## src/rtl/arb_pkg.sv

```systemverilog
// Shared types and constants for the two-client request/grant arbiter and its requesters.
package arb_pkg;

  localparam int unsigned ArbNumClients = 2;
  // One request line and one grant line per client (R0/G0, R1/G1).
  localparam int unsigned ArbReqW       = ArbNumClients;
  localparam int unsigned ArbGntW       = ArbNumClients;

  typedef enum logic [1:0] {
    StIdle    = 2'b00,
    StReq     = 2'b01,
    StOwn     = 2'b10,
    StRelease = 2'b11
  } req_state_e;

endpackage

```

## src/rtl/arb_len_fifo.sv

```systemverilog
// Synchronous FIFO of burst lengths for the requester job queue.
module arb_len_fifo
  import arb_pkg::*;
#(
  parameter int unsigned DEPTH = 4,
  parameter int unsigned LEN_W = 4
) (
  input  logic                       i_clock,
  input  logic                       i_reset,
  input  logic                       i_push,
  input  logic [LEN_W-1:0]           i_data,
  input  logic                       i_pop,
  output logic [LEN_W-1:0]           o_head,
  output logic                       o_full,
  output logic                       o_empty,
  output logic [$clog2(DEPTH+1)-1:0] o_count
);

  localparam int unsigned PTR_W = $clog2(DEPTH);
  localparam int unsigned CNT_W = $clog2(DEPTH + 1);

  logic [LEN_W-1:0] r_mem [DEPTH];
  logic [PTR_W-1:0] r_wr_ptr;
  logic [PTR_W-1:0] r_rd_ptr;
  logic [CNT_W-1:0] r_count;
  logic             w_push;
  logic             w_pop;

  assign o_full  = (r_count == CNT_W'(DEPTH));
  assign o_empty = (r_count == '0);
  // Full is taken from the registered count, so a same-cycle pop never frees a slot for a push.
  assign w_push  = i_push & ~o_full;
  assign w_pop   = i_pop & ~o_empty;
  assign o_head  = r_mem[r_rd_ptr];
  assign o_count = r_count;

  always_ff @(posedge i_clock) begin
    if (w_push) r_mem[r_wr_ptr] <= i_data;
  end

  always_ff @(posedge i_clock or posedge i_reset) begin
    if (i_reset) begin
      r_wr_ptr <= '0;
      r_rd_ptr <= '0;
      r_count  <= '0;
    end else begin
      if (w_push) r_wr_ptr <= r_wr_ptr + PTR_W'(1);
      if (w_pop)  r_rd_ptr <= r_rd_ptr + PTR_W'(1);
      unique case ({w_push, w_pop})
        2'b10:   r_count <= r_count + CNT_W'(1);
        2'b01:   r_count <= r_count - CNT_W'(1);
        default: r_count <= r_count;
      endcase
    end
  end

endmodule

```

## src/rtl/arb_requester.sv

```systemverilog
// Client-side arbiter agent: queues burst jobs, requests the bus, streams beats while granted
// and releases the request for one cycle between bursts.
module arb_requester
  import arb_pkg::*;
#(
  parameter int unsigned DEPTH   = 4,
  parameter int unsigned LEN_W   = 4,
  parameter int unsigned TIMEOUT = 15
) (
  input  logic                       i_clock,
  input  logic                       i_reset,
  input  logic                       i_job_valid,
  input  logic [LEN_W-1:0]           i_job_len,
  output logic                       o_job_ready,
  input  logic                       i_grant,
  output logic                       o_request,
  output logic                       o_beat,
  output logic                       o_done,
  output logic                       o_timeout_err,
  output logic [$clog2(DEPTH+1)-1:0] o_pending
);

  localparam int unsigned WAIT_W = $clog2(TIMEOUT + 1);
  localparam int unsigned REM_W  = LEN_W + 1;

  req_state_e        r_state;
  req_state_e        w_state_d;
  logic [WAIT_W-1:0] r_wait;
  logic [WAIT_W-1:0] w_wait_d;
  logic [WAIT_W-1:0] w_wait_inc;
  logic [REM_W-1:0]  r_remain;
  logic [REM_W-1:0]  w_remain_d;
  logic              r_done;
  logic              r_tmo;
  logic              w_done_d;
  logic              w_tmo_d;
  logic              w_push;
  logic              w_pop;
  logic              w_full;
  logic              w_empty;
  logic [LEN_W-1:0]  w_head;

  assign o_job_ready   = ~w_full;
  assign w_push        = i_job_valid & ~w_full;
  assign w_wait_inc    = r_wait + WAIT_W'(1);
  assign o_done        = r_done;
  assign o_timeout_err = r_tmo;

  arb_len_fifo #(
    .DEPTH (DEPTH),
    .LEN_W (LEN_W)
  ) u_fifo (
    .i_clock (i_clock),
    .i_reset (i_reset),
    .i_push  (w_push),
    .i_data  (i_job_len),
    .i_pop   (w_pop),
    .o_head  (w_head),
    .o_full  (w_full),
    .o_empty (w_empty),
    .o_count (o_pending)
  );

  always_ff @(posedge i_clock or posedge i_reset) begin
    if (i_reset) r_state <= StIdle;
    else         r_state <= w_state_d;
  end

  always_comb begin
    w_state_d  = r_state;
    w_wait_d   = r_wait;
    w_remain_d = r_remain;
    w_pop      = 1'b0;
    w_done_d   = 1'b0;
    w_tmo_d    = 1'b0;
    unique case (r_state)
      StIdle: begin
        w_wait_d = '0;
        // A push this cycle lands in the queue before the first REQ cycle reads the head.
        if (!w_empty || w_push) w_state_d = StReq;
      end
      StReq: begin
        if (i_grant) begin
          w_state_d = StOwn;
          w_wait_d  = '0;
          // Non-zero remain means a preempted burst resuming where it stopped.
          if (r_remain == '0) w_remain_d = REM_W'(w_head) + REM_W'(1);
        end else if (w_wait_inc == WAIT_W'(TIMEOUT)) begin
          w_state_d  = StRelease;
          w_pop      = 1'b1;
          w_tmo_d    = 1'b1;
          w_remain_d = '0;
          w_wait_d   = '0;
        end else begin
          w_wait_d = w_wait_inc;
        end
      end
      StOwn: begin
        if (i_grant) begin
          w_remain_d = r_remain - REM_W'(1);
          if (r_remain == REM_W'(1)) begin
            w_state_d = StRelease;
            w_pop     = 1'b1;
            w_done_d  = 1'b1;
          end
        end else begin
          w_state_d = StReq;
          w_wait_d  = '0;
        end
      end
      StRelease: w_state_d = StIdle;
      default:   w_state_d = StIdle;
    endcase
  end

  always_comb begin
    o_request = 1'b0;
    o_beat    = 1'b0;
    unique case (r_state)
      StReq:   o_request = 1'b1;
      StOwn: begin
        o_request = 1'b1;
        o_beat    = i_grant;
      end
      default: begin
        o_request = 1'b0;
        o_beat    = 1'b0;
      end
    endcase
  end

  always_ff @(posedge i_clock or posedge i_reset) begin
    if (i_reset) begin
      r_wait   <= '0;
      r_remain <= '0;
      r_done   <= 1'b0;
      r_tmo    <= 1'b0;
    end else begin
      r_wait   <= w_wait_d;
      r_remain <= w_remain_d;
      r_done   <= w_done_d;
      r_tmo    <= w_tmo_d;
    end
  end

endmodule

```

## config.mk

```make
export PLATFORM = asap7
export DESIGN_NAME = arb_requester
export DESIGN_NICKNAME = d
export VERILOG_FILES = /design/src/rtl/arb_pkg.sv /design/src/rtl/arb_len_fifo.sv /design/src/rtl/arb_requester.sv
export SDC_FILE = /design/constraint.sdc
export NUM_CORES = 1
export LEC_CHECK = 0
export BUFFER_PORTS_ARGS = -buffer_cell BUFx3_ASAP7_75t_R
export CAP_MARGIN = 10
export CORE_ASPECT_RATIO = 0.9
export CORE_MARGIN = 2.5
export CORE_UTILIZATION = 45
export CORNER = BC
export CTS_CLUSTER_DIAMETER = 20
export DETAILED_ROUTE_END_ITERATION = 16
export GPL_TIMING_DRIVEN = 0
export MAX_ROUTING_LAYER = M5
export PLACE_DENSITY = 0.75
export SLEW_MARGIN = 20
export SYNTH_ARGS = -nofsm -noshare
export SYNTH_HDL_FRONTEND = slang
export SYNTH_SLANG_ARGS = --single-unit
```

## constraint.sdc

```tcl
# times in ps, capacitances in fF
create_clock -name i_clock -period 400 [get_ports i_clock]
set_input_delay 60 -clock i_clock [delete_from_list [all_inputs] [get_ports i_clock]]
set_output_delay 60 -clock i_clock [all_outputs]
set_load 2 [all_outputs]
```

After elaboration in Yosys (flattened, before gate mapping)
Memory sizes are Yosys's and may differ from the RTL's.
Index checks and enable logic that the tools add are counted.
Word-level totals
  register bits: 20
  bits in writable memories: 16
  bits of input ports: 8
  output and inout port bits: 8
  memories: 1
Memory list
  u_fifo.r_mem: words 4, bits a word 4, rd ports 1, clocked after Yosys merged registers in 0, wr ports 1, line arb_len_fifo.sv:22  | logic [LEN_W-1:0] r_mem [DEPTH];
Operators by class
  add/sub/neg operators: 7
  equality and inequality tests: 14
  mux-type cells: 27
  bitwise logic cells: 5
  reductions and logical operators: 12
Operators with widths (count)
  $mux W5: 4
  $mux W4: 3
  $pmux W4 S3: 1
  $mux W1: 10
  $mux W2: 5
  $pmux W5 S2: 1
  $ne A3 B3 Y1 const B: 3
  $pmux W2 S4: 1
  $eq A2 B2 Y1 const B: 3
  $ne A2 B2 Y1 const B: 3
  $pmux W3 S2: 1
  $add A4 B1 Y5 const B: 1
  $eq A5 B1 Y1 const B: 1
  $logic_not A5 Y1: 1
  $sub A5 B1 Y5 const B: 1
  $add A2 B1 Y2 const B: 2
  $add A4 B1 Y4 const B: 1
  $eq A2 B1 Y1 const B: 2
  $eq A4 B4 Y1 const B: 1
  $reduce_and A4 Y1: 1
  $reduce_bool A2 Y1: 2
  $add A3 B1 Y3 const B: 1
  $and A1 B1 Y1: 3
  $eq A3 B3 Y1 const B: 1
  other kinds (11): 12

Longest topological paths before layout
Gate-level depths: netlist of the first run.
  depth in word-level cells: 8
  mapped depth: 8
  mapped depth without buffers: 5

Cells and area by module
A second synthesis of the first run with hierarchy kept.
Unflattened totals
  cell total of the unflattened synthesis: 232
  area, all modules: 30.501 µm²
Modules (own cells, without submodules)
  arb_len_fifo: times used 1, cells an instance 135, area an instance 17.496 µm²
  arb_requester: times used 1, cells an instance 97, area an instance 13.005 µm²

Worst setup path after synthesis of the first run
Ideal clock, no wire load.
  kind: input port to flip-flop
  start point: in i_grant
  end point: reg u_fifo.r_rd_ptr[0]
  arrival: 180.8 ps
  required time: 385.3 ps
  path slack: 204.6 ps
  stages on the path: 6
  buffers on the path: 1
  cells stage by stage: BUFx6f INVx2 AND4x2 AOI22x1 OR2x2 XOR2x2
On the way
  word-level cells in the longest chain between the ends: 3
RTL lines
  from (decl): line arb_requester.sv:15  | input logic i_grant,
  $mux W1 (on tied branches): line arb_requester.sv:99, arb_requester.sv:83
  $pmux W1 S2 *: line arb_requester.sv:76  | unique case (r_state)
  $and A1 B1 Y1 *: line arb_len_fifo.sv:33  | assign w_pop = i_pop & ~o_empty;
  to (signal assigned): line arb_len_fifo.sv:48  | if (w_pop) r_rd_ptr <= r_rd_ptr + PTR_W'(1);
  to (decl): line arb_len_fifo.sv:24  | logic [PTR_W-1:0] r_rd_ptr;
Mark *: on every way between the ends. The rest lies on a longest branch, timed or not.
A chain may end at the register's enable or synchronous reset.

Final worst setup path of the first run
  start point: reg r_state[0]
  end point: out o_request
On the way
  word-level cells in the longest chain between the ends: 3
RTL lines
  from (decl): line arb_requester.sv:26  | req_state_e r_state;
  from (signal assigned): line arb_requester.sv:65  | if (i_reset) r_state <= StIdle;
  from (signal assigned): line arb_requester.sv:66  | else r_state <= w_state_d;
  $eq A2 B2 Y1 / $eq A2 B1 Y1 (equally long branches): line arb_requester.sv:119  | unique case (r_state)
  $reduce_or A2 Y1 (no source line) *
  $mux W1 *: line arb_requester.sv:119
  to (decl): line arb_requester.sv:16  | output logic o_request,
Marks and branches as above.

==> flow_summary.html, run 1 <==
<table>
<tr><th>Metric</th><th>Value</th></tr>
<tr><th colspan="2">Worst hold path</th></tr>
<tr><td>Worst Hold Class</td><td>in2reg</td></tr>
<tr><th colspan="2">STA</th></tr>
<tr><td>Final Skew</td><td>5.12 ps</td></tr>
<tr><td>Worst-Margin Slew</td><td>127 ps</td></tr>
<tr><td>Relative slew slack</td><td>60.4%</td></tr>
<tr><td>Unrepaired setup endpoints after global routing</td><td>false</td></tr>
<tr><td>Minimum clock period</td><td>248 ps</td></tr>
<tr><td>Setup TNS after final layout</td><td>0 ps</td></tr>
<tr><td>Maximum operating frequency</td><td>4040 MHz</td></tr>
<tr><td>Period Utilization, post-route</td><td>61.9%</td></tr>
<tr><td>Slew Limit Fails</td><td>0</td></tr>
<tr><td>Final setup violation count</td><td>0</td></tr>
<tr><td>Hold Vio Cnt, Final</td><td>0</td></tr>
<tr><th colspan="2">Logic synthesis</th></tr>
<tr><td>Synthesized area divided by synthesized cell count</td><td>0.139 sq um</td></tr>
<tr><td>Leading cell types by total area after synthesis</td><td>DFFASRHQNx1_ASAP7_75t_R (25%), DFFHQNx1_ASAP7_75t_R (15%), AO21x1_ASAP7_75t_R (7.0%)</td></tr>
<tr><td>Fraction of synthesis flops using an asynchronous set or reset pin</td><td>55.6%</td></tr>
<tr><td>Share of the synthesized area in the top cell type</td><td>25.1%</td></tr>
<tr><td>Number of standard cells after synthesis</td><td>218</td></tr>
<tr><td>Primary FF master, synth</td><td>DFFASRHQNx1_ASAP7_75t_R</td></tr>
<tr><td>Synth area leader</td><td>DFFASRHQNx1_ASAP7_75t_R</td></tr>
<tr><td>Yosys warnings</td><td>1</td></tr>
<tr><td>Library cells used by synthesis</td><td>41</td></tr>
<tr><td>Seq cells post-synth</td><td>36</td></tr>
<tr><td>Proportion of synthesized chip area in sequential cells</td><td>40.6%</td></tr>
<tr><td>Post-synthesis cell area</td><td>30.2 sq um</td></tr>
<tr><th colspan="2">Critical path</th></tr>
<tr><td>Dominant cell type by count on the critical path</td><td>INVx1_ASAP7_75t_R</td></tr>
<tr><td>Startpoint type of the worst setup path</td><td>flip-flop</td></tr>
<tr><td>Worst r2r path cells</td><td>5</td></tr>
<tr><td>Largest fanout on the critical path</td><td>8</td></tr>
<tr><td>Register-to-register setup slack</td><td>195 ps</td></tr>
<tr><td>Worst reg2reg startpoint</td><td>r_remain[2]</td></tr>
<tr><td>Cell type of the slowest stage on the worst timing path</td><td>DFFASRHQNx1_ASAP7_75t_R</td></tr>
<tr><td>Type of destination of the critical path</td><td>primary output</td></tr>
<tr><td>Category of the critical setup timing path</td><td>reg2out</td></tr>
<tr><td>Critical path buffer and inverter count</td><td>4</td></tr>
<tr><td>R2R Path End</td><td>r_remain[1]</td></tr>
<tr><td>Required time worst endpoint</td><td>340 ps</td></tr>
<tr><td>Crit. path cell count</td><td>6</td></tr>
<tr><td>Critical path capture point</td><td>o_request</td></tr>
<tr><td>Timing startpoint of the critical path</td><td>r_state[0]</td></tr>
<tr><td>Category of cells accounting for the largest share of critical-path delay</td><td>buffers and inverters</td></tr>
<tr><td>Biggest cell delay along the critical path</td><td>47 ps</td></tr>
<tr><td>Arrival time worst endpoint</td><td>188 ps</td></tr>
<tr><td>Critical-path cell list</td><td>BUFx6f &gt; INVx1 &gt; AND2x6 &gt; NOR2x1 &gt; INVx1 &gt; BUFx3</td></tr>
<tr><th colspan="2">CTS</th></tr>
<tr><td>Post-CTS setup-driven buffer insertion count</td><td>0</td></tr>
<tr><td>Clock transition at path regs</td><td>29 ps</td></tr>
<tr><td>Hold-fix buffer count after cts</td><td>0</td></tr>
<tr><td>Clock latency at the later pin of the worst-skew pair</td><td>40 ps</td></tr>
<tr><td>TritonCTS clock tree</td><td>built</td></tr>
<tr><td>Clock Tree Root</td><td>BUFx2_ASAP7_75t_R</td></tr>
<tr><td>Clock Sink Count</td><td>36</td></tr>
<tr><td>Number of buffers between clock root and the deepest sink</td><td>2</td></tr>
<tr><td>H-tree depth</td><td>2</td></tr>
<tr><td>CTS-repair resized insts</td><td>0</td></tr>
<tr><td>Number of buffers inserted during clock tree synthesis</td><td>5</td></tr>
<tr><th colspan="2">Detailed routing</th></tr>
<tr><td>Length of routed M4 wiring</td><td>50 microns</td></tr>
<tr><td>Wire length on M2</td><td>193 microns</td></tr>
<tr><td>Post-route DRC</td><td>0</td></tr>
<tr><td>Avg Vias per Cell</td><td>6.48</td></tr>
<tr><td>First drt pass iteration count</td><td>3</td></tr>
<tr><td>Vias after detailed routing</td><td>2,041</td></tr>
<tr><td>Overall routed net length</td><td>498 microns</td></tr>
<tr><td>Average wire per standard cell</td><td>1.58 microns</td></tr>
<tr><td>M3 wirelength from detailed routing</td><td>236 microns</td></tr>
<tr><td>Number of nets still failing antenna checks after routing</td><td>0</td></tr>
<tr><td>Count of routing violations after the opening detailed-route iteration</td><td>40</td></tr>
<tr><th colspan="2">Status</th></tr>
<tr><td>Status</td><td>complete, no violations</td></tr>
<tr><th colspan="2">Floorplanning</th></tr>
<tr><td>Width of the chip</td><td>13.6 microns</td></tr>
<tr><td>Number of core rows</td><td>28</td></tr>
<tr><td>Y dimension of the die</td><td>12.8 microns</td></tr>
<tr><td>Effective utilization at floorplan</td><td>46.5%</td></tr>
<tr><td>Area inside the core boundary</td><td>64.9 sq um</td></tr>
<tr><td>Overall die area</td><td>174 sq um</td></tr>
<tr><td># IOs</td><td>16</td></tr>
<tr><th colspan="2">Cells and area</th></tr>
<tr><td>Number of diodes</td><td>0</td></tr>
<tr><td>Fill cell total of the finished layout</td><td>347</td></tr>
<tr><td>Nets@finish</td><td>266</td></tr>
<tr><td>Multi-input gate area</td><td>15.1 sq um</td></tr>
<tr><td>Flip-flop and latch area</td><td>12.2 sq um</td></tr>
<tr><td>Post-route core utilization</td><td>53.4%</td></tr>
<tr><td>Share of post-route cells with drive strength above 1</td><td>32.4%</td></tr>
<tr><td>Area growth from synthesis to layout</td><td>14.8%</td></tr>
<tr><th colspan="2">Power and ir drop</th></tr>
<tr><td>Worst VDD drop</td><td>3840 uV</td></tr>
<tr><td>Static power due to leakage</td><td>19.2 nW</td></tr>
<tr><td>Design Power</td><td>0.779 mW</td></tr>
<tr><td>Total power divided by cell area</td><td>22,500 nW/um^2</td></tr>
<tr><th colspan="2">Placement</th></tr>
<tr><td>Dpl hpwl</td><td>379 microns</td></tr>
<tr><td>Routability congestion estimate</td><td>0.608</td></tr>
<tr><td>Port Buf Inserts</td><td>14</td></tr>
<tr><th colspan="2">GRT</th></tr>
<tr><td>Largest net degree at the start of global routing</td><td>21</td></tr>
<tr><td>Number of global-route vias before repair</td><td>1,907</td></tr>
<tr><td>Final global-route overflow total</td><td>0</td></tr>
<tr><td>Wire length of the first global-routing pass</td><td>848 microns</td></tr>
<tr><td>All-Layer GR Usage</td><td>4.77%</td></tr>
<tr><th colspan="2">Run</th></tr>
<tr><td>Max-Cap Viols</td><td>0</td></tr>
</table>
## power breakdown
| group | internal (mW) | switching [mW] | leakage [nW] |
|---|---|---|---|
| registers | 0.225 | 0.0493 | 4.73 |
| logic | 0.220 | 0.197 | 13.9 |
| clock network | 0.0374 | 0.0506 | 0.576 |
| total | 0.483 | 0.296 | 19.2 |
## stage by stage
stage | hold slack [ps] | cell area [sq um] | setup slack [ps] | std cells
finish | 33.0 | 34.7 | 152 | 315
global route | 31.0 | 34.7 | 145 | 315
CTS | 32.1 | 34.7 | 152 | 315
detailed placement | 45.4 | 33.9 | 195 | 307
global placement | 45.1 | 33.9 | 195 | 307
floorplan | 43.6 | 31.0 | 205 | 237
## cell usage after synthesis (3+ instances only)
cell type and number:
AND2x2_ASAP7_75t_R 9, AND3x1_ASAP7_75t_R 9, AND4x1_ASAP7_75t_R 5, AND4x2_ASAP7_75t_R 3, AO21x1_ASAP7_75t_R 24, AO32x1_ASAP7_75t_R 4
BUFx2_ASAP7_75t_R 3, BUFx6f_ASAP7_75t_R 4, DFFASRHQNx1_ASAP7_75t_R 20, DFFHQNx1_ASAP7_75t_R 16, INVx1_ASAP7_75t_R 26, NAND2x1_ASAP7_75t_R 13
NOR2x1_ASAP7_75t_R 18, OA211x2_ASAP7_75t_R 9, OA21x2_ASAP7_75t_R 5, OAI21x1_ASAP7_75t_R 3, OR2x2_ASAP7_75t_R 5, OR3x1_ASAP7_75t_R 3
XNOR2x2_ASAP7_75t_R 6, XOR2x2_ASAP7_75t_R 3
## state kept, by name (all words and copies together), names as in the netlist
name,count
o_done,1
o_timeout_err,1
r_remain,5
r_state,2
r_wait,4
u_fifo.o_count,3
u_fifo.r_mem,16
u_fifo.r_rd_ptr,2
u_fifo.r_wr_ptr,2
## cell usage in the layout (no fill, tap or decap), types with 4 or more instances in the layout
cell type | netlist | final
AND2x2_ASAP7_75t_R | 9 | 9
AND3x1_ASAP7_75t_R | 9 | 9
AND4x1_ASAP7_75t_R | 5 | 5
AO21x1_ASAP7_75t_R | 24 | 24
AO32x1_ASAP7_75t_R | 4 | 4
BUFx2_ASAP7_75t_R | 3 | 8
BUFx3_ASAP7_75t_R | 2 | 16
BUFx6f_ASAP7_75t_R | 4 | 4
DFFASRHQNx1_ASAP7_75t_R | 20 | 20
DFFHQNx1_ASAP7_75t_R | 16 | 16
INVx1_ASAP7_75t_R | 26 | 26
NAND2x1_ASAP7_75t_R | 13 | 13
NOR2x1_ASAP7_75t_R | 18 | 18
OA211x2_ASAP7_75t_R | 9 | 9
OA21x2_ASAP7_75t_R | 5 | 5
OR2x2_ASAP7_75t_R | 5 | 5
TIEHIx1_ASAP7_75t_R | 1 | 20
XNOR2x2_ASAP7_75t_R | 6 | 6
## worst min path at each step
stage	startpoint	to	cells after the start
global placement	u_fifo.r_mem[3][1]	u_fifo.r_mem[3][1]	2
floorplan	u_fifo.r_mem[3][0]	u_fifo.r_mem[3][0]	2
finish	i_job_len[1]	u_fifo.r_mem[1][1]	2
detailed placement	u_fifo.r_mem[3][1]	u_fifo.r_mem[3][1]	2
global route	i_job_len[1]	u_fifo.r_mem[1][1]	2
CTS	i_job_len[1]	u_fifo.r_mem[1][1]	2
## kinds of logic (layout without fill, tap and decap cells)
group | after synthesis | in the layout | synth area share (%)
simple gates | 75 | 75 | 23.9
compound gates | 57 | 57 | 21.4
flops | 36 | 36 | 40.6
other cells | 1 | 20 | 0.145
xor+xnor | 9 | 9 | 4.78
buf+inv | 40 | 62 | 9.17
## layout make-up
| class | count | area share, % |
|---|---|---|
| Clock buffer | 6 | 1.72 |
| Sequential cell | 36 | 35.3 |
| Tie cell | 20 | 2.52 |
| Buffer | 12 | 4.25 |
| Timing Repair Buffer | 14 | 3.53 |
| Multi-Input combinational cell | 141 | 43.7 |
| Inverter | 28 | 3.74 |
| Clock inverter | 2 | 0.505 |
| Tap cell | 56 | 4.71 |
## layer usage
| metal | up-vias | GRT usage (%) | part of all wire [%] |
|---|---|---|---|
| M2 | 1134 | 8.08 | 39 |
| M3 | 89 | 6.87 | 47 |
| M6 | 0 | - | 0 |
| M1 | 804 | - | - |
| M7 | - | - | 0 |
| M4 | 14 | 1.57 | 10 |
| M5 | 0 | 1.39 | 3.6 |
Note: power is estimated with default switching activity, not from simulation.
==> inputs of run 2 (changes only) <==
--- a/config.mk
+++ b/config.mk
@@ -5,6 +5,7 @@
 export SDC_FILE = /design/constraint.sdc
 export NUM_CORES = 1
 export LEC_CHECK = 0
+export ABC_AREA = 1
 export BUFFER_PORTS_ARGS = -buffer_cell BUFx3_ASAP7_75t_R
 export CAP_MARGIN = 10
 export CORE_ASPECT_RATIO = 0.9
==> constraint.sdc (replaced) <==
# times in ps, capacitances in fF
create_clock -name i_clock -period 250 [get_ports i_clock]
set_input_delay 37.5 -clock i_clock [delete_from_list [all_inputs] [get_ports i_clock]]
set_output_delay 37.5 -clock i_clock [all_outputs]
set_load 2 [all_outputs]
==> flow_summary.html, run 2 <==
<table>
<tr><th>Metric</th><th>Value</th></tr>
<tr><th colspan="2">Power and ir drop</th></tr>
<tr><td>Worst VDD drop</td><td>5590 uV (+46%)</td></tr>
<tr><td>Design Power</td><td>1.26 mW (+61%)</td></tr>
<tr><td>Share of total power consumed by net switching</td><td>45.3% (+7.2 points)</td></tr>
<tr><td>Portion of total power attributed to sequential cells</td><td>37.1% (+1.8 points)</td></tr>
<tr><td>Cell internal pwr</td><td>0.686 mW (+42%)</td></tr>
<tr><td>Total power divided by cell area</td><td>35,000 nW/um^2 (+56%)</td></tr>
<tr><td>Switching pwr</td><td>0.569 mW (+92%)</td></tr>
<tr><td>Part of the power in the clock network</td><td>9.4% (-1.9 points)</td></tr>
<tr><td>Static power due to leakage</td><td>18.7 nW (-2.9%)</td></tr>
<tr><td>Logic gate share of total power</td><td>53.5% (about the same)</td></tr>
<tr><th colspan="2">CTS</th></tr>
<tr><td>Clock Sink Count</td><td>36 (unchanged)</td></tr>
<tr><td>Number of buffers inserted during clock tree synthesis</td><td>5 (unchanged)</td></tr>
<tr><td>CTS-repair resized insts</td><td>0 (unchanged)</td></tr>
<tr><td>TritonCTS clock tree</td><td>built</td></tr>
<tr><td>H-tree depth</td><td>2 (unchanged)</td></tr>
<tr><td>Clock transition at path regs</td><td>29 ps (about the same)</td></tr>
<tr><td>Post-CTS setup-driven buffer insertion count</td><td>0 (unchanged)</td></tr>
<tr><td>Hold-fix buffer count after cts</td><td>0 (unchanged)</td></tr>
<tr><td>Number of buffers between clock root and the deepest sink</td><td>2 (unchanged)</td></tr>
<tr><td>Clock latency at the later pin of the worst-skew pair</td><td>40 ps (about the same)</td></tr>
<tr><td>Clock Tree Root</td><td>BUFx2_ASAP7_75t_R</td></tr>
<tr><th colspan="2">STA</th></tr>
<tr><td>WHS</td><td>9.79 ps (-23.2 ps)</td></tr>
<tr><td>Period Utilization, post-route</td><td>85.4%</td></tr>
<tr><td>Final Skew</td><td>4.46 ps (-0.660 ps)</td></tr>
<tr><td>Maximum operating frequency</td><td>4680 MHz</td></tr>
<tr><td>Relative slew slack</td><td>56.9% (-3.5 points)</td></tr>
<tr><td>Slew Limit Fails</td><td>0 (unchanged)</td></tr>
<tr><td>Setup TNS after final layout</td><td>0 ps (unchanged)</td></tr>
<tr><td>Worst-Margin Slew</td><td>138 ps (+11.3 ps)</td></tr>
<tr><td>Final setup violation count</td><td>0 (unchanged)</td></tr>
<tr><td>Minimum clock period</td><td>214 ps</td></tr>
<tr><td>Unrepaired setup endpoints after global routing</td><td>false</td></tr>
<tr><td>Hold Vio Cnt, Final</td><td>0 (unchanged)</td></tr>
<tr><th colspan="2">Floorplanning</th></tr>
<tr><td># IOs</td><td>16 (unchanged)</td></tr>
<tr><td>Number of core rows</td><td>28 (unchanged)</td></tr>
<tr><td>Overall die area</td><td>179 sq um (+2.7%)</td></tr>
<tr><td>Y dimension of the die</td><td>12.9 microns (+1.3%)</td></tr>
<tr><td>Area inside the core boundary</td><td>66.1 sq um (+1.9%)</td></tr>
<tr><td>Width of the chip</td><td>13.8 microns (+1.4%)</td></tr>
<tr><td>Effective utilization at floorplan</td><td>47.6% (+1.1 points)</td></tr>
<tr><th colspan="2">Logic synthesis</th></tr>
<tr><td>Number of standard cells after synthesis</td><td>240 (+10%)</td></tr>
<tr><td>Synthesized area divided by synthesized cell count</td><td>0.131 sq um (-5.2%)</td></tr>
<tr><td>Proportion of synthesized chip area in sequential cells</td><td>38.9% (-1.7 points)</td></tr>
<tr><td>Seq cells post-synth</td><td>36 (unchanged)</td></tr>
<tr><td>Fraction of synthesis flops using an asynchronous set or reset pin</td><td>55.6% (unchanged)</td></tr>
<tr><td>Synth area leader</td><td>DFFASRHQNx1_ASAP7_75t_R</td></tr>
<tr><td>Post-synthesis cell area</td><td>31.5 sq um (+4.3%)</td></tr>
<tr><td>Library cells used by synthesis</td><td>28 (-32%)</td></tr>
<tr><td>Leading cell types by total area after synthesis</td><td>DFFASRHQNx1_ASAP7_75t_R (24%), DFFHQNx1_ASAP7_75t_R (15%), NOR2x1_ASAP7_75t_R (12%)</td></tr>
<tr><td>Yosys warnings</td><td>1 (unchanged)</td></tr>
<tr><td>Most used standard cells in the synthesized netlist</td><td>NOR2x1_ASAP7_75t_R (43), AO21x1_ASAP7_75t_R (26), INVx1_ASAP7_75t_R (25)</td></tr>
<tr><td>Most common cell in the netlist</td><td>NOR2x1_ASAP7_75t_R</td></tr>
<tr><td>Share of the synthesized area in the top cell type</td><td>24.1% (-1.0 points)</td></tr>
<tr><td>Primary FF master, synth</td><td>DFFASRHQNx1_ASAP7_75t_R</td></tr>
<tr><th colspan="2">GRT</th></tr>
<tr><td>Wire length of the first global-routing pass</td><td>866 microns (+2.1%)</td></tr>
<tr><td>Largest net degree at the start of global routing</td><td>21 (unchanged)</td></tr>
<tr><td>Number of global-route vias before repair</td><td>1,937 (+1.6%)</td></tr>
<tr><td>All-Layer GR Usage</td><td>4.70% (-0.066 points)</td></tr>
<tr><td>Final global-route overflow total</td><td>0 (unchanged)</td></tr>
<tr><th colspan="2">Cells and area</th></tr>
<tr><td>Highest-count cells in the layout ignoring fill and taps</td><td>NOR2x1_ASAP7_75t_R (43), AO21x1_ASAP7_75t_R (26), INVx1_ASAP7_75t_R (25)</td></tr>
<tr><td>Largest registers ranked by flip-flop count</td><td>u_fifo.r_mem (16), r_remain (5), r_wait (4)</td></tr>
<tr><td>Largest register by flop count</td><td>u_fifo.r_mem</td></tr>
<tr><td>Max reg flops</td><td>16 (unchanged)</td></tr>
<tr><td>Area growth from synthesis to layout</td><td>13.9%</td></tr>
<tr><td>Share of post-route cells with drive strength above 1</td><td>22.0% (-10 points)</td></tr>
<tr><td>Cell Count, Final, Fillers Out</td><td>338 (+7.3%)</td></tr>
<tr><td>Post-route core utilization</td><td>54.3% (+0.89 points)</td></tr>
<tr><td>Multi-input gate area</td><td>17.3 sq um (+14%)</td></tr>
<tr><td>Most frequent standard cell in the layout excluding fill and tap cells</td><td>NOR2x1_ASAP7_75t_R</td></tr>
<tr><td>Flip-flop and latch area</td><td>12.2 sq um (unchanged)</td></tr>
<tr><td>Fill cell total of the finished layout</td><td>372 (+7.2%)</td></tr>
<tr><td>Nets@finish</td><td>289 (+8.6%)</td></tr>
<tr><td>Number of diodes</td><td>0 (unchanged)</td></tr>
<tr><th colspan="2">Detailed routing</th></tr>
<tr><td>Wire length on M2</td><td>213 microns (+10%)</td></tr>
<tr><td>Length of routed M4 wiring</td><td>33 microns (-34%)</td></tr>
<tr><td>M3 wirelength from detailed routing</td><td>240 microns (+1.7%)</td></tr>
<tr><td>Count of routing violations after the opening detailed-route iteration</td><td>72 (+80%)</td></tr>
<tr><td>Overall routed net length</td><td>512 microns (+2.8%)</td></tr>
<tr><td>Number of nets still failing antenna checks after routing</td><td>0 (unchanged)</td></tr>
<tr><td>Average wire per standard cell</td><td>1.51 microns (-4.2%)</td></tr>
<tr><td>Post-route DRC</td><td>0 (unchanged)</td></tr>
<tr><td>Avg Vias per Cell</td><td>5.93 (-8.5%)</td></tr>
<tr><td>Vias after detailed routing</td><td>2,004 (-1.8%)</td></tr>
<tr><td>First drt pass iteration count</td><td>3 (unchanged)</td></tr>
<tr><th colspan="2">Worst hold path</th></tr>
<tr><td>Worst Hold Class</td><td>in2reg</td></tr>
<tr><th colspan="2">Critical path</th></tr>
<tr><td>Required time worst endpoint</td><td>279 ps (-61 ps)</td></tr>
<tr><td>Startpoint type of the worst setup path</td><td>flip-flop</td></tr>
<tr><td>Type of destination of the critical path</td><td>flip-flop</td></tr>
<tr><td>Arrival time worst endpoint</td><td>243 ps (+55 ps)</td></tr>
<tr><td>Category of the critical setup timing path</td><td>reg2reg</td></tr>
<tr><td>Largest fanout on the critical path</td><td>7 (-1)</td></tr>
<tr><th colspan="2">Placement</th></tr>
<tr><td>Dpl hpwl</td><td>406 microns (+7.0%)</td></tr>
<tr><td>Port Buf Inserts</td><td>15 (+1)</td></tr>
<tr><td># placed instances</td><td>330 (+7.5%)</td></tr>
<tr><td>Routability congestion estimate</td><td>0.572 (-5.9%)</td></tr>
<tr><th colspan="2">Status</th></tr>
<tr><td>Status</td><td>complete, no violations</td></tr>
<tr><th colspan="2">Run</th></tr>
<tr><td>Max-Cap Viols</td><td>0 (unchanged)</td></tr>
</table>
run 2: cell types whose count changed after synthesis, moves of 4 or more:
cell and delta:
INVx2_ASAP7_75t_R +4, OAI21x1_ASAP7_75t_R +14, NOR2x1_ASAP7_75t_R +25, NOR2x2_ASAP7_75t_R +4, AND4x1_ASAP7_75t_R -5, BUFx6f_ASAP7_75t_R -4, OR2x2_ASAP7_75t_R -5, NOR3x1_ASAP7_75t_R +4
OA211x2_ASAP7_75t_R -9, AOI21x1_ASAP7_75t_R +11, NAND2x2_ASAP7_75t_R +4, XNOR2x2_ASAP7_75t_R -6
run 2: metal layers:
| layer | share of wire [%] | global-route usage (%) | vias to the layer above |
|---|---|---|---|
| M3 | 47 | 6.88 | 48 |
| M7 | 0 | - | - |
| M1 | - | - | 832 |
| M4 | 6.4 | 1.20 | 19 |
| M6 | 0 | - | 0 |
| M5 | 4.9 | 1.53 | 0 |
| M2 | 42 | 8.01 | 1105 |
run 2: power groups by stage:
stage	clock network (mW)	registers [mW]	logic, mW
floorplan	0	0.464	0.598
global placement	0	0.472	0.665
detailed placement	0	0.474	0.674
CTS	0.120	0.467	0.675
global route	0.125	0.473	0.706
finish	0.118	0.466	0.672
run 2: final cells by class:
type	instances	share of cell area [%]
Clock inverter	3	0.690
Inverter	32	4.26
Sequential cell	36	34.1
Buffer	5	1.18
Tie cell	20	2.44
Clock buffer	5	1.02
Timing Repair Buffer	15	3.66
Tap cell	56	4.55
Multi-Input combinational cell	166	48.1
run 2: cell families after synthesis:
family | count (synthesis) | share of synthesized area [%]
flip-flops | 36 | 38.9
AO/OA/AOI/OAI | 64 | 21.4
XOR/XNOR | 6 | 3.10
buffers and inverters | 37 | 6.20
AND/OR/NAND/NOR | 96 | 30.3
other | 1 | 0.139
run 2: stage by stage:
stage               instance area (sq um)  setup WS, ps
finish                               35.9          36.4
global route                         35.9          29.3
CTS                                  35.9          38.2
detailed placement                   35.3          41.1
global placement                     35.3          43.2
floorplan                            32.3          50.2
run 2: worst paths after layout:
check	from	depth (start not counted)	slack [ps]	to
min in group asynchronous	i_reset	2	21	u_fifo.r_wr_ptr[1]
worst max register to register	r_state[0]	9	36	r_remain[3]
worst max-delay path	r_state[0]	9	36	r_remain[3]
worst min register to register	r_wait[0]	1	47	r_wait[0]
max in group asynchronous	i_reset	2	198	r_remain[2]
worst min-delay path	i_job_len[3]	2	10	u_fifo.r_mem[0][3]
run 2: critical path, stage by stage, from the launching register on:
cell,delay [ps]
DFFASRHQNx1_ASAP7_75t_R,63
INVx3_ASAP7_75t_R,11
NAND2x2_ASAP7_75t_R,18
NOR2x2_ASAP7_75t_R,15
INVx3_ASAP7_75t_R,11
NOR2x2_ASAP7_75t_R,10
AOI21x1_ASAP7_75t_R,22
NAND2x2_ASAP7_75t_R,20
AND2x2_ASAP7_75t_R,22
AOI21x1_ASAP7_75t_R,9
==> inputs of run 3 (changes only) <==
--- a/config.mk
+++ b/config.mk
@@ -8,15 +8,17 @@
 export ABC_AREA = 1
 export BUFFER_PORTS_ARGS = -buffer_cell BUFx3_ASAP7_75t_R
 export CAP_MARGIN = 10
+export CELL_PAD_IN_SITES_DETAIL_PLACEMENT = 0
+export CELL_PAD_IN_SITES_GLOBAL_PLACEMENT = 2
 export CORE_ASPECT_RATIO = 0.9
 export CORE_MARGIN = 2.5
-export CORE_UTILIZATION = 45
+export CORE_UTILIZATION = 40
 export CORNER = BC
 export CTS_CLUSTER_DIAMETER = 20
 export DETAILED_ROUTE_END_ITERATION = 16
 export GPL_TIMING_DRIVEN = 0
 export MAX_ROUTING_LAYER = M5
-export PLACE_DENSITY = 0.75
+export PLACE_DENSITY = 0.91
 export SLEW_MARGIN = 20
 export SYNTH_ARGS = -nofsm -noshare
 export SYNTH_HDL_FRONTEND = slang
==> flow_summary.html, run 3 (same netlist as run 2, synthesis figures left out) <==
<table>
<tr><th>Metric</th><th>Value</th></tr>
<tr><th colspan="2">Detailed routing</th></tr>
<tr><td>Post-route DRC</td><td>0 (unchanged)</td></tr>
<tr><td>Vias after detailed routing</td><td>2,011 (+0.35%)</td></tr>
<tr><td>Avg Vias per Cell</td><td>5.88 (-0.82%)</td></tr>
<tr><td>Count of routing violations after the opening detailed-route iteration</td><td>54 (-25%)</td></tr>
<tr><td>Average wire per standard cell</td><td>1.49 microns (-1.6%)</td></tr>
<tr><td>Overall routed net length</td><td>510 microns (-0.39%)</td></tr>
<tr><td>First drt pass iteration count</td><td>3 (unchanged)</td></tr>
<tr><td>Number of nets still failing antenna checks after routing</td><td>0 (unchanged)</td></tr>
<tr><th colspan="2">CTS</th></tr>
<tr><td>Clock Sink Count</td><td>36 (unchanged)</td></tr>
<tr><td>Number of buffers inserted during clock tree synthesis</td><td>5 (unchanged)</td></tr>
<tr><td>TritonCTS clock tree</td><td>built</td></tr>
<tr><td>Clock latency at the later pin of the worst-skew pair</td><td>40 ps (about the same)</td></tr>
<tr><td>Post-CTS setup-driven buffer insertion count</td><td>0 (unchanged)</td></tr>
<tr><td>Number of buffers between clock root and the deepest sink</td><td>2 (unchanged)</td></tr>
<tr><td>CTS-repair resized insts</td><td>0 (unchanged)</td></tr>
<tr><td>Clock Tree Root</td><td>BUFx2_ASAP7_75t_R</td></tr>
<tr><td>Hold-fix buffer count after cts</td><td>0 (unchanged)</td></tr>
<tr><td>Clock transition at path regs</td><td>29 ps (about the same)</td></tr>
<tr><td>H-tree depth</td><td>2 (unchanged)</td></tr>
<tr><th colspan="2">STA</th></tr>
<tr><td>Maximum operating frequency</td><td>4630 MHz (-1.2%)</td></tr>
<tr><td>Setup TNS after final layout</td><td>0 ps (unchanged)</td></tr>
<tr><td>Final Skew</td><td>3.64 ps (-0.823 ps)</td></tr>
<tr><td>Final setup violation count</td><td>0 (unchanged)</td></tr>
<tr><td>Slew Limit Fails</td><td>0 (unchanged)</td></tr>
<tr><td>Relative slew slack</td><td>60.8% (+3.9 points)</td></tr>
<tr><td>Hold Vio Cnt, Final</td><td>0 (unchanged)</td></tr>
<tr><td>Minimum clock period</td><td>216 ps (+2.54 ps)</td></tr>
<tr><td>Period Utilization, post-route</td><td>86.4% (+1.0 points)</td></tr>
<tr><td>Worst-Margin Slew</td><td>125 ps (-12.5 ps)</td></tr>
<tr><td>Unrepaired setup endpoints after global routing</td><td>false</td></tr>
<tr><th colspan="2">Critical path</th></tr>
<tr><td>Largest fanout on the critical path</td><td>5 (-2)</td></tr>
<tr><td>Type of destination of the critical path</td><td>flip-flop</td></tr>
<tr><td>Arrival time worst endpoint</td><td>242 ps (about the same)</td></tr>
<tr><td>Startpoint type of the worst setup path</td><td>flip-flop</td></tr>
<tr><td>Register-to-register setup slack</td><td>34 ps (-3 ps)</td></tr>
<tr><td>Category of the critical setup timing path</td><td>reg2reg</td></tr>
<tr><td>Required time worst endpoint</td><td>276 ps (-3 ps)</td></tr>
<tr><th colspan="2">GRT</th></tr>
<tr><td>Final global-route overflow total</td><td>0 (unchanged)</td></tr>
<tr><td>Most heavily used metal layer in global routing</td><td>M2</td></tr>
<tr><td>Number of global-route vias before repair</td><td>1,850 (-4.5%)</td></tr>
<tr><td>GR M2 Demand/Resource</td><td>7.57% (-0.44 points)</td></tr>
<tr><td>All-Layer GR Usage</td><td>4.39% (-0.32 points)</td></tr>
<tr><td>M3 track demand over resource in global routing</td><td>6.34% (-0.54 points)</td></tr>
<tr><td>M4 usage in global routing</td><td>1.07% (-0.13 points)</td></tr>
<tr><td>Largest net degree at the start of global routing</td><td>21 (unchanged)</td></tr>
<tr><td>Wire length of the first global-routing pass</td><td>862 microns (-0.46%)</td></tr>
<tr><th colspan="2">Floorplanning</th></tr>
<tr><td>Width of the chip</td><td>14.4 microns (+3.9%)</td></tr>
<tr><td>Effective utilization at floorplan</td><td>41.9% (-5.8 points)</td></tr>
<tr><td>Area inside the core boundary</td><td>75.2 sq um (+14%)</td></tr>
<tr><td>Overall die area</td><td>193 sq um (+7.7%)</td></tr>
<tr><td>Y dimension of the die</td><td>13.4 microns (+3.7%)</td></tr>
<tr><td># IOs</td><td>16 (unchanged)</td></tr>
<tr><td>Number of core rows</td><td>30 (+7.1%)</td></tr>
<tr><th colspan="2">Cells and area</th></tr>
<tr><td>Fill cell total of the finished layout</td><td>412 (+11%)</td></tr>
<tr><td>Post-route core utilization</td><td>48.3% (-6.0 points)</td></tr>
<tr><td>Largest register by flop count</td><td>u_fifo.r_mem</td></tr>
<tr><td>Highest-count cells in the layout ignoring fill and taps</td><td>NOR2x1_ASAP7_75t_R (43), AO21x1_ASAP7_75t_R (26), INVx1_ASAP7_75t_R (25)</td></tr>
<tr><td>Largest registers ranked by flip-flop count</td><td>u_fifo.r_mem (16), r_remain (5), r_wait (4)</td></tr>
<tr><td>Multi-input gate area</td><td>17.3 sq um (unchanged)</td></tr>
<tr><td>Nets@finish</td><td>289 (unchanged)</td></tr>
<tr><td>Number of diodes</td><td>0 (unchanged)</td></tr>
<tr><td>Most frequent standard cell in the layout excluding fill and tap cells</td><td>NOR2x1_ASAP7_75t_R</td></tr>
<tr><td>Final non-filler cell area</td><td>36.3 sq um (+1.3%)</td></tr>
<tr><td>Flip-flop and latch area</td><td>12.2 sq um (unchanged)</td></tr>
<tr><td>Area growth from synthesis to layout</td><td>15.4%</td></tr>
<tr><td>Max reg flops</td><td>16 (unchanged)</td></tr>
<tr><td>Share of post-route cells with drive strength above 1</td><td>22.0% (unchanged)</td></tr>
<tr><th colspan="2">Power and ir drop</th></tr>
<tr><td>Worst VDD drop</td><td>5380 uV (-3.7%)</td></tr>
<tr><td>Total power divided by cell area</td><td>35,800 nW/um^2 (+2.3%)</td></tr>
<tr><td>Static power due to leakage</td><td>19.0 nW (+2.0%)</td></tr>
<tr><td>Design Power</td><td>1.30 mW (+3.6%)</td></tr>
<tr><th colspan="2">Placement</th></tr>
<tr><td>Port Buf Inserts</td><td>15 (unchanged)</td></tr>
<tr><td>Area post-placement</td><td>35.4 sq um (+0.33%)</td></tr>
<tr><td>Routability congestion estimate</td><td>0.598 (+4.5%)</td></tr>
<tr><td>Dpl hpwl</td><td>415 microns (+2.1%)</td></tr>
<tr><th colspan="2">Status</th></tr>
<tr><td>Status</td><td>complete, no violations</td></tr>
<tr><th colspan="2">Worst hold path</th></tr>
<tr><td>Worst Hold Class</td><td>in2reg</td></tr>
<tr><th colspan="2">Run</th></tr>
<tr><td>Max-Cap Viols</td><td>0 (unchanged)</td></tr>
</table>
## run 3: changes by cell type in the layout (fill, tap and decap cells not counted)
cell,before,now
BUFx24_ASAP7_75t_R,0,1
INVx5_ASAP7_75t_R,1,0
## run 3: metal layers
layer / vias up / routed length (microns)
M5: 0 / 23
M2: 1108 / 227
M6: 0 / 0
M1: 832 / -
M4: 19 / 25
M3: 52 / 233
M7: - / 0
## run 3: worst paths after layout
path / start / end / depth (start not counted)
worst min-delay path: i_job_len[3] / u_fifo.r_mem[0][3] / 2
max in group asynchronous: i_reset / u_fifo.o_count[0] / 2
worst max register to register: u_fifo.r_rd_ptr[1] / r_remain[2] / 8
worst max-delay path: u_fifo.r_rd_ptr[1] / r_remain[2] / 8
worst min register to register: r_wait[0] / r_wait[0] / 1
min in group asynchronous: i_reset / r_wait[0] / 2
## run 3: area by class of cell
type                    instances  area share, %
clock inverters                 2          0.401
tie cells                      20           2.41
inverters                      32           4.21
plain buffers                   5           1.16
repair buffers                 15           3.61
well taps                      60           4.81
flip-flops and latches         36           33.7
clock buffers                   6           2.21
multi-input cells             166           47.5
## run 3: critical path, stage by stage (launching register included)
cell                     delay, ps
DFFASRHQNx1_ASAP7_75t_R         57
INVx1_ASAP7_75t_R               30
NOR2x1_ASAP7_75t_R              19
NOR2x1_ASAP7_75t_R              12
NOR2x1_ASAP7_75t_R              13
NAND2x1_ASAP7_75t_R             23
XOR2x2_ASAP7_75t_R              30
AOI21x1_ASAP7_75t_R              8
OAI21x1_ASAP7_75t_R             10
## run 3: stage by stage
step           hold WS, ps  instances  setup WS (ps)
3_3_place_gp          45.1        334           41.6
4_1_cts               8.58        342           33.0
5_1_grt               6.82        342           22.8
3_5_place_dp          46.2        334           38.8
2_1_floorplan         41.1        259           50.2
6_report              9.73        342           33.9
## run 3: power by group
part / internal, mW / switching (mW) / leakage (nW) / total [mW]
clock network: 0.0847 / 0.0820 / 0.772 / 0.167
registers: 0.361 / 0.104 / 4.73 / 0.464
logic: 0.291 / 0.379 / 13.5 / 0.669
total: 0.736 / 0.564 / 19.0 / 1.30
